==> src/rtl/ctrl_seq.sv <==
// Multi-cycle control sequencer: fetches 9-bit instructions and drives ALU/regfile/memory enables.
// Latency: 2 cycles per instruction (FETCH, EXEC); LW/SW take 3 (extra MEM cycle).
// Backpressure: none; Start is honoured only in IDLE/HALT, branch_en is sampled in EXEC.
module ctrl_seq (
    input  logic       CLK,
    input  logic       Reset,
    input  logic       Start,
    input  logic [8:0] instr,
    input  logic       branch_en,
    output logic [7:0] pc,
    output logic [3:0] OP,
    output logic       reg_exe,
    output logic       imm_exe,
    output logic       reg_to_acc,
    output logic       acc_to_reg,
    output logic [3:0] reg_addr,
    output logic [7:0] imm_out,
    output logic       acc_we,
    output logic       reg_we,
    output logic       sc_we,
    output logic       mem_rd,
    output logic       mem_wr,
    output logic       done
);

    localparam logic [3:0] OP_ADD  = 4'd0;
    localparam logic [3:0] OP_SUB  = 4'd1;
    localparam logic [3:0] OP_BEQ  = 4'd2;
    localparam logic [3:0] OP_SL   = 4'd3;
    localparam logic [3:0] OP_SR   = 4'd4;
    localparam logic [3:0] OP_LW   = 4'd5;
    localparam logic [3:0] OP_SW   = 4'd6;
    localparam logic [3:0] OP_MOV  = 4'd7;
    localparam logic [3:0] OP_ASGN = 4'd8;
    localparam logic [3:0] OP_BGE  = 4'd9;
    localparam logic [3:0] OP_BNE  = 4'd10;
    localparam logic [3:0] OP_AND  = 4'd11;
    localparam logic [3:0] OP_OR   = 4'd12;
    localparam logic [3:0] OP_JMP  = 4'd13;
    localparam logic [3:0] OP_HALT = 4'd14;
    localparam logic [3:0] OP_NOP  = 4'd15;

    typedef enum logic [2:0] {
        S_IDLE,
        S_FETCH,
        S_EXEC,
        S_MEM,
        S_HALT
    } state_t;

    state_t     state_q, state_d;
    logic [7:0] pc_q, pc_d;
    logic [8:0] ir_q, ir_d;
    logic       acc_en, reg_en, sc_en, rd_en, wr_en;

    always_ff @(posedge CLK) begin
        if (Reset) begin
            state_q <= S_IDLE;
            pc_q    <= 8'd0;
            ir_q    <= 9'd0;
        end else begin
            state_q <= state_d;
            pc_q    <= pc_d;
            ir_q    <= ir_d;
        end
    end

    always_comb begin
        state_d = state_q;
        pc_d    = pc_q;
        ir_d    = ir_q;
        acc_en  = 1'b0;
        reg_en  = 1'b0;
        sc_en   = 1'b0;
        rd_en   = 1'b0;
        wr_en   = 1'b0;
        case (state_q)
            S_IDLE, S_HALT: begin
                if (Start) begin
                    pc_d    = 8'd0;
                    state_d = S_FETCH;
                end
            end
            S_FETCH: begin
                ir_d    = instr;
                state_d = S_EXEC;
            end
            S_EXEC: begin
                state_d = S_FETCH;
                pc_d    = pc_q + 8'd1;
                case (ir_q[8:5])
                    OP_ADD, OP_SUB, OP_SL, OP_SR: begin
                        acc_en = 1'b1;
                        sc_en  = 1'b1;
                    end
                    OP_AND, OP_OR, OP_ASGN: acc_en = 1'b1;
                    OP_MOV: begin
                        acc_en = ir_q[4];
                        reg_en = ~ir_q[4];
                    end
                    // branch_en = 1 skips the following instruction
                    OP_BEQ, OP_BGE, OP_BNE: pc_d = pc_q + (branch_en ? 8'd2 : 8'd1);
                    OP_JMP: pc_d = {ir_q[4:0], 3'b000};
                    OP_LW: begin
                        rd_en   = 1'b1;
                        pc_d    = pc_q;
                        state_d = S_MEM;
                    end
                    OP_SW: begin
                        wr_en   = 1'b1;
                        pc_d    = pc_q;
                        state_d = S_MEM;
                    end
                    OP_HALT: begin
                        pc_d    = pc_q;
                        state_d = S_HALT;
                    end
                    OP_NOP: ;
                    default: ;
                endcase
            end
            S_MEM: begin
                acc_en  = (ir_q[8:5] == OP_LW);
                pc_d    = pc_q + 8'd1;
                state_d = S_FETCH;
            end
            default: state_d = S_IDLE;
        endcase
    end

    // Enables are masked while Reset is high so no write can slip out around a reset
    assign acc_we = acc_en & ~Reset;
    assign reg_we = reg_en & ~Reset;
    assign sc_we  = sc_en  & ~Reset;
    assign mem_rd = rd_en  & ~Reset;
    assign mem_wr = wr_en  & ~Reset;

    assign pc         = pc_q;
    assign OP         = ir_q[8:5];
    assign reg_exe    = ir_q[4];
    assign imm_exe    = ~ir_q[4];
    assign reg_addr   = ir_q[3:0];
    assign imm_out    = {4'b0000, ir_q[3:0]};
    assign reg_to_acc = (ir_q[8:5] == OP_MOV) &  ir_q[4];
    assign acc_to_reg = (ir_q[8:5] == OP_MOV) & ~ir_q[4];
    assign done       = (state_q == S_HALT);

endmodule
==> config.mk <==
export PLATFORM = asap7
export DESIGN_NAME = ctrl_seq
export DESIGN_NICKNAME = d
export VERILOG_FILES = /design/src/rtl/ctrl_seq.sv
export SDC_FILE = /design/constraint.sdc
export NUM_CORES = 1
export LEC_CHECK = 0
export ABC_AREA = 1
export BUFFER_PORTS_ARGS = -buffer_cell BUFx3_ASAP7_75t_R
export CORE_ASPECT_RATIO = 0.5
export CORE_MARGIN = 1.5
export CORE_UTILIZATION = 55
export CORNER = BC
export DETAILED_ROUTE_END_ITERATION = 10
export GPL_ROUTABILITY_DRIVEN = 0
export PLACE_DENSITY = 0.82
export SYNTH_ARGS = -nofsm -noshare
export SYNTH_HDL_FRONTEND = slang
export SYNTH_SLANG_ARGS = --single-unit
==> constraint.sdc <==
# times in ps, capacitances in fF
create_clock -name CLK -period 190 [get_ports CLK]
set_input_delay 9.5 -clock CLK [delete_from_list [all_inputs] [get_ports CLK]]
set_output_delay 9.5 -clock CLK [all_outputs]
set_load 1 [all_outputs]
==> flow_metrics.env, run 1 <==
export IMPL_drive_above_1_share=0.509
export IMPL_port_buffers=42
export IMPL_critPathMaxFanout=3
export IMPL_finalClockSkew_ps=2.22
export IMPL_fmax_mhz=5300
export IMPL_dieWidth_um=12.6
export IMPL_layout_cell_area_non_filler_sq_um=31.6
export IMPL_antenna_cells=0
export IMPL_path_cells="BUFx3, NOR2x2, AND4x2, AO21x1, AO21x1, BUFx3"
export IMPL_status="completed"
export IMPL_maxCapViolCount=0
export IMPL_first_pass_iters=2
export IMPL_vias_per_cell=6.37
export IMPL_start_util=0.577
export IMPL_drtIter0Drc=49
export IMPL_post_place_ws_ps=3.87
export IMPL_cp_arrival_ps=179
export IMPL_finalMaxSlewViolations=0
export IMPL_rsz0062_at_grt="yes"
export IMPL_hold_start="Start"
export IMPL_m2_length_um=215
export IMPL_required_ps=181
export IMPL_vdd_ir_drop_max_v=0.00496
export IMPL_period_needed_ps=189
export IMPL_max_stage_delay_ps=48
export IMPL_crit_path_start="ir_q[5]"
export IMPL_period_share=0.992
export IMPL_grt_pass1_wl_um=892
export IMPL_core_area_sq_um=43.6
export IMPL_pin_count=47
export IMPL_ys_flop_type="DFFHQNx1"
export IMPL_n_fill_cell=231
export IMPL_m4_wirelength_um=60
export IMPL_setup_violations=0
export IMPL_synthCells=210
export IMPL_final_hold_viol_count=0
export IMPL_yosysTopAreaCell="DFFHQNx1"
export IMPL_antenna_left=0
export IMPL_clkTransAtPathRegs_ps=27
export IMPL_drt_wirelength_per_cell_um=1.77
export IMPL_overflow=0
export IMPL_drc=0
export IMPL_die_h_um=7.78
export IMPL_cts_tree="done"
export IMPL_cts_sinks=20
export IMPL_synth_distinct_cells=29
export IMPL_clock_path_buffers=2
export IMPL_synthesis_area_sq_um=25.2
export IMPL_synth_area_leaders="DFFHQNx1 23%, OAI21x1 9.3%, AOI21x1 7.4%"
export IMPL_synthArstFlopShare=0
export IMPL_grt_pass1_vias=1925
export IMPL_relSlewSlack=0.796
export IMPL_dr_total_vias=1956
export IMPL_cts_max_level=1
export IMPL_reg2reg_from="ir_q[5]"
export IMPL_seq_area_frac_synth=0.232
export IMPL_syn_to_final_growth_pct=25.7
export IMPL_rows=17
export IMPL_slowest_stage="DFFHQNx2"
export IMPL_p_leak_nw=21.5
export IMPL_hold_class="in2reg"
export IMPL_synth_area_per_cell_sq_um=0.120
export IMPL_finalWorstSetupSlack_ps=1.43
export IMPL_powerDensity_nw_per_um2=15500
export IMPL_clk_latency_ps=35
export IMPL_drt_total_wl_um=544
export IMPL_nets=287
export IMPL_grt_util_all_layers=0.0689
export IMPL_crit_type="reg2out"
export IMPL_hpwlAfterDp_um=437
export IMPL_cts_root_buffer="BUFx2"
export IMPL_cp_start_kind="register"
export IMPL_m3_wirelength_um=249
export IMPL_numCtsBuffers=3
export IMPL_worstMarginPinSlew_ps=65.2
export IMPL_grt_max_degree=12
export IMPL_placed_cell_area_sq_um=29.8
export IMPL_die_area_sq_um=97.8
export IMPL_yosysTopAreaCellShare=0.232
export IMPL_finish_utilization=0.725
export IMPL_yosys_register_bits=20
export IMPL_ys_warn_count=1
export IMPL_cp_end_kind="primary output"
export IMPL_finalSetupTns_ps=0
==> synth_stat cells (5+ instances only) <==
library cell,n
NAND2x2,5
AOI21x1,16
NOR2x1,19
DFFHQNx1,20
OA21x2,8
XOR2x2,9
NAND2x1,20
NOR2x2,7
AND2x2,5
BUFx2,13
OAI21x1,20
OR4x1,9
INVx1,18
INVx2,6
OA211x2,9
==> per-layer routing <==
| layer | GRT usage | part of all wire |
|---|---|---|
| M2 | 0.147 | 0.40 |
| M5 | 0.0145 | 0.035 |
| M6 | 0 | 0 |
| M4 | 0.0361 | 0.11 |
| M7 | 0 | 0 |
| M3 | 0.136 | 0.46 |
==> state kept, by name (all words and copies together), names as in the netlist <==
signal   flops
pc           8
state_q      3
ir_q         9
==> logic make-up (layout without fill, tap and decap cells) <==
group / count (synthesis) / after routing / share of synthesized area
simple gates: 79 / 79 / 0.329
compound gates: 55 / 55 / 0.248
buf+inv: 45 / 105 / 0.126
flops: 20 / 20 / 0.232
xor+xnor: 10 / 10 / 0.0637
other cells: 1 / 4 / 0.00174
==> worst max-delay path: cells and delay by family (launching register included) <==
kind | cells | cell delay (ps)
flip-flops | 1 | 48
AO/OA/AOI/OAI | 2 | 26
buffers and inverters | 2 | 31
AND/OR/NAND/NOR | 2 | 37
==> power breakdown <==
group	leakage (nW)	switching (mW)	internal [mW]
clock	0.217	0.0545	0.0342
combinational	17.8	0.104	0.101
sequential	3.46	0.0185	0.179
total	21.5	0.177	0.314
==> layout by cell type (no fill, tap or decap), types with 6 or more instances in the layout <==
| cell | n |
|---|---|
| AOI21x1 | 16 |
| DFFHQNx1 | 15 |
| XOR2x2 | 9 |
| INVx2 | 6 |
| NOR2x1 | 18 |
| OAI21x1 | 20 |
| OR4x1 | 9 |
| BUFx3 | 67 |
| NAND2x1 | 20 |
| NOR2x2 | 8 |
| BUFx2 | 6 |
| INVx1 | 18 |
| OA211x2 | 9 |
| OA21x2 | 8 |
==> path summary, 6_finish.rpt <==
| kind | end | depth (start not counted) | slack (ps) |
|---|---|---|---|
| hold reg to reg | ir_q[3] | 2 | 58 |
| hold / removal | state_q[2] | 4 | 3 |
| setup / recovery | acc_we | 6 | 1 |
| setup reg to reg | pc[7] | 10 | 8 |
==> repair_timing <==
action                                  CTS  global route
setup buffers                             3             8
hold buffers                              3             0
endpoints found under the hold margin     1             0
pin swaps                                 0             4
endpoints found under the setup margin    2            12
resized for setup                         2             9
==> through the flow <==
stage | instances | power [mW] | hold slack (ps)
floorplan | 213 | 0.347 | 5.87
global placement | 289 | 0.388 | 19.7
detailed placement | 289 | 0.390 | 19.7
CTS | 299 | 0.479 | 3.04
global route | 307 | 0.505 | 3.36
finish | 307 | 0.491 | 3.43
==> cell type report <==
cell class | instances | area (sq um) | share of cell area
Sequential cell | 20 | 5.90 | 0.187
Clock buffer | 4 | 0.335 | 0.0106
Timing Repair Buffer | 73 | 6.52 | 0.206
Tie cell | 4 | 0.175 | 0.00553
Tap cell | 34 | 0.991 | 0.0314
Multi-Input combinational cell | 144 | 16.2 | 0.511
Inverter | 28 | 1.53 | 0.0484
(Power assumes the default switching activity.)
==> run 2: changes to the inputs <==
--- a/config.mk
+++ b/config.mk
@@ -6,9 +6,9 @@
 export NUM_CORES = 1
 export LEC_CHECK = 0
 export ABC_AREA = 1
-export BUFFER_PORTS_ARGS = -buffer_cell BUFx3_ASAP7_75t_R
+export BUFFER_PORTS_ARGS = -buffer_cell BUFx2_ASAP7_75t_R
 export CORE_ASPECT_RATIO = 0.5
-export CORE_MARGIN = 1.5
+export CORE_MARGIN = 0.75
 export CORE_UTILIZATION = 55
 export CORNER = BC
 export DETAILED_ROUTE_END_ITERATION = 10
==> flow_metrics.env, run 2 (same netlist as run 1, synthesis figures left out) <==
export IMPL_finalMaxSlewViolations=0
export IMPL_max_stage_delay_ps=56
export IMPL_rows=17
export IMPL_clkTransAtPathRegs_ps=26
export IMPL_overflow=0
export IMPL_m4_wirelength_um=44
export IMPL_fmax_mhz=5370
export IMPL_period_share=0.981
export IMPL_timing_hold_ws_ps=1.05
export IMPL_die_area_sq_um=69.5
export IMPL_cp_start_kind="register"
export IMPL_hpwlAfterDp_um=391
export IMPL_m3_wirelength_um=219
export IMPL_instances_no_fill=298
export IMPL_grt_pass1_wl_um=829
export IMPL_drc=0
export IMPL_drt_total_wl_um=478
export IMPL_place_inst=284
export IMPL_critPathMaxFanout=5
export IMPL_syn_to_final_growth_pct=20.4
export IMPL_status="completed"
export IMPL_routed_top_layer="M5"
export IMPL_dr_total_vias=1947
export IMPL_layout_common_cells="46 x BUFx2, 20 x NAND2x1, 20 x OAI21x1"
export IMPL_crit_type="reg2out"
export IMPL_vias_per_cell=6.53
export IMPL_period_needed_ps=186
export IMPL_finalClockSkew_ps=2.77
export IMPL_pin_count=47
export IMPL_finish_utilization=0.691
export IMPL_die_h_um=6.28
export IMPL_clock_path_buffers=2
export IMPL_p_leak_nw=19.6
export IMPL_core_area_sq_um=43.9
export IMPL_path_delay_family="flip-flops"
export IMPL_first_pass_iters=2
export IMPL_setup_violations=0
export IMPL_layout_cell_area_non_filler_sq_um=30.3
export IMPL_slowest_stage="DFFHQNx2"
export IMPL_cts_max_level=1
export IMPL_maxCapViolCount=0
export IMPL_dieWidth_um=11.1
export IMPL_relSlewSlack=0.845
export IMPL_placed_cell_area_sq_um=28.8
export IMPL_vdd_ir_drop_max_v=0.00486
export IMPL_numCtsBuffers=3
export IMPL_cts_tree="done"
export IMPL_cp_end_kind="primary output"
export IMPL_post_place_ws_ps=-2.96
export IMPL_regMostFlops="ir_q"
export IMPL_clk_latency_ps=35
export IMPL_nets=279
export IMPL_grt_util_all_layers=0.0883
export IMPL_critPathBufInv=2
export IMPL_hold_class="in2reg"
export IMPL_rsz0062_at_grt="yes"
export IMPL_grt_max_degree=12
export IMPL_powerDensity_nw_per_um2=15100
export IMPL_port_buffers=42
export IMPL_worstMarginPinSlew_ps=49.5
export IMPL_finalWorstSetupSlack_ps=3.65
export IMPL_cp_arrival_ps=177
export IMPL_grt_pass1_vias=1923
export IMPL_drtIter0Drc=35
export IMPL_cts_root_buffer="BUFx2"
export IMPL_n_fill_cell=228
export IMPL_largest_reg_flops=9
export IMPL_final_hold_viol_count=0
export IMPL_m2_length_um=200
export IMPL_drive_above_1_share=0.492
export IMPL_drt_wirelength_per_cell_um=1.60
export IMPL_antenna_left=0
export IMPL_required_ps=181
export IMPL_path_cells="INVx4, NOR2x2, AND2x4, AND4x1, AO21x1, BUFx3"
export IMPL_final_common_cell="BUFx2"
export IMPL_antenna_cells=0
export IMPL_start_util=0.574
export IMPL_finalSetupTns_ps=0
export IMPL_cts_sinks=20
export IMPL_power_total_uw=456
[run 2: changes by cell type in the layout (fill, tap and decap cells not counted), sizes merged]
cell  previous run  this run
BUF             77        68
[run 2: final cells by class]
type | instances | area [sq um] | share of cell area
Clock buffer | 3 | 0.219 | 0.00722
Inverter | 28 | 1.53 | 0.0505
Multi-Input combinational cell | 144 | 16.3 | 0.538
Sequential cell | 20 | 5.89 | 0.194
Tap cell | 34 | 0.991 | 0.0327
Tie cell | 4 | 0.175 | 0.00577
Timing Repair Buffer | 65 | 5.21 | 0.172
[run 2: what timing repair did]
item,4_1_cts,5_1_grt
pin swaps,0,3
hold endpoints to repair,1,0
setup endpoints to repair,11,12
resized for setup,3,6
setup buffers,3,6
hold buffers,2,0
[run 2: final timing paths]
path	from	end	slack, ps	cells past startpoint
max	ir_q[6]	acc_we	4	6
min	Start	state_q[0]	1	5
max reg2reg	state_q[1]	pc[1]	6	8
min reg2reg	ir_q[3]	ir_q[3]	57	2
[run 2: tightest hold or removal path: cells and delay by family]
| family | cells | cell delay, ps |
|---|---|---|
| AO/OA/AOI/OAI | 2 | 15 |
| buffers and inverters | 2 | 18 |
| AND/OR/NAND/NOR | 1 | 7 |
[run 2: per-layer routing]
metal,vias to the layer above,GRT usage
M7,-,0
M6,0,0
M5,0,0.0165
M4,26,0.0317
M3,118,0.165
M2,1015,0.217
M1,788,-
[run 2: power by group]
part	internal (mW)	total [mW]	switching, mW
sequential	0.179	0.197	0.0186
combinational	0.0859	0.186	0.100
clock	0.0217	0.0722	0.0505
total	0.286	0.456	0.170
==> run 3: changes to the inputs <==
--- a/config.mk
+++ b/config.mk
@@ -11,6 +11,7 @@
 export CORE_MARGIN = 0.75
 export CORE_UTILIZATION = 55
 export CORNER = BC
+export CTS_BUF_LIST = BUFx16f_ASAP7_75t_R
 export DETAILED_ROUTE_END_ITERATION = 10
 export GPL_ROUTABILITY_DRIVEN = 0
 export PLACE_DENSITY = 0.82
==> flow_metrics.env, run 3 (same netlist as run 1, synthesis figures left out) <==
export IMPL_cp_end_kind="primary output"
export IMPL_n_fill_cell=224
export IMPL_critPathMaxFanout=6
export IMPL_grt_pass1_vias=1885
export IMPL_dr_total_vias=1966
export IMPL_regMostFlops="ir_q"
export IMPL_relSlewSlack=0.844
export IMPL_period_share=0.975
export IMPL_finalMaxSlewViolations=0
export IMPL_core_area_sq_um=43.9
export IMPL_port_buffers=42
export IMPL_antenna_cells=0
export IMPL_period_needed_ps=185
export IMPL_first_pass_iters=2
export IMPL_vias_per_cell=6.69
export IMPL_final_hold_viol_count=0
export IMPL_fmax_mhz=5400
export IMPL_hold_start="Reset"
export IMPL_antenna_left=0
export IMPL_hold_class="in2reg"
export IMPL_layout_cell_area_non_filler_sq_um=30.6
export IMPL_final_common_cell="BUFx2"
export IMPL_clk_latency_ps=29
export IMPL_whs_path_depth=3
export IMPL_place_inst=284
export IMPL_rows=17
export IMPL_setup_violations=0
export IMPL_maxCapViolCount=0
export IMPL_numCtsBuffers=3
export IMPL_grt_pass1_wl_um=829
export IMPL_pin_count=47
export IMPL_nets=275
export IMPL_layout_common_cells="42 x BUFx2, 20 x NAND2x1, 20 x OAI21x1"
export IMPL_crit_type="reg2out"
export IMPL_status="completed"
export IMPL_cts_tree="done"
export IMPL_die_area_sq_um=69.5
export IMPL_drc=0
export IMPL_powerDensity_nw_per_um2=19300
export IMPL_placed_cell_area_sq_um=28.8
export IMPL_drive_above_1_share=0.477
export IMPL_cp_arrival_ps=176
export IMPL_dieWidth_um=11.1
export IMPL_drtIter0Drc=29
export IMPL_drt_total_wl_um=492
export IMPL_rsz0062_at_grt="no"
export IMPL_crit_path_start="ir_q[6]"
export IMPL_required_ps=181
export IMPL_grt_max_degree=12
export IMPL_worstRegToRegCells=8
export IMPL_cts_sinks=20
export IMPL_instances_no_fill=294
export IMPL_reg2reg_from="state_q[1]"
export IMPL_worstMarginPinSlew_ps=50.0
export IMPL_grt_util_all_layers=0.0884
export IMPL_syn_to_final_growth_pct=21.5
export IMPL_clock_path_buffers=2
export IMPL_finalClockSkew_ps=1.97
export IMPL_largest_reg_flops=9
export IMPL_drt_wirelength_per_cell_um=1.67
export IMPL_die_h_um=6.28
export IMPL_hpwlAfterDp_um=391
export IMPL_clkTransAtPathRegs_ps=9
export IMPL_p_leak_nw=20.0
export IMPL_cp_start_kind="register"
export IMPL_vdd_ir_drop_max_v=0.00905
export IMPL_start_util=0.574
export IMPL_overflow=0
export IMPL_cts_root_buffer="BUFx16f"
export IMPL_cts_max_level=1
run 3: per-stage QoR:
stage | setup WS [ps] | setup TNS (ps) | power [mW] | hold WS (ps) | util
floorplan | 9.18 | 0 | 0.347 | 5.87 | -
global placement | 1.38 | 0 | 0.374 | 24.1 | 0.655
detailed placement | -2.96 | -13.1 | 0.375 | 23.1 | 0.655
CTS | 2.99 | 0 | 0.580 | 3.85 | 0.681
global route | 0.531 | 0 | 0.604 | 4.55 | 0.697
finish | 4.68 | 0 | 0.590 | 2.86 | 0.697
run 3: final timing paths:
path | endpoint | slack [ps]
min | state_q[0] | 3
max reg2reg | pc[6] | 6
max | acc_we | 5
min reg2reg | ir_q[3] | 57
run 3: report_power, final:
part / leakage, nW / total, mW / internal [mW] / switching (mW)
clock network: 0.978 / 0.207 / 0.144 / 0.0630
registers: 3.38 / 0.202 / 0.181 / 0.0209
logic: 15.6 / 0.181 / 0.0830 / 0.0976
total: 20.0 / 0.590 / 0.408 / 0.182
run 3: final cells by class:
type,instances,area (sq um),share of cell area
clock buffers,3,0.962,0.0315
inverters,28,1.53,0.0501
tie cells,4,0.175,0.00572
well taps,34,0.991,0.0324
flip-flops and latches,20,5.88,0.192
multi-input cells,144,16.2,0.529
repair buffers,61,4.87,0.159
run 3: per-layer routing:
metal	vias up	routed length (um)	GRT usage
M7	-	0	0
M6	0	0	0
M5	0	13	0.0165
M4	26	47	0.0317
M3	127	225	0.165
M2	1033	205	0.217
M1	780	-	-
run 3: timing repair:
item	in CTS	in global routing
hold endpoints to repair	1	0
hold buffers	1	0
endpoints found under the setup margin	5	8
pin swaps	0	1
setup buffers	0	6
gates resized for setup	3	4
run 3: worst max-delay path, cell delays in order, from the launching register on:
cell	delay, ps
DFFHQNx1	54
INVx4	13
NOR2x2	14
AND2x2	19
AND4x1	21
AO21x1	13
BUFx3	12
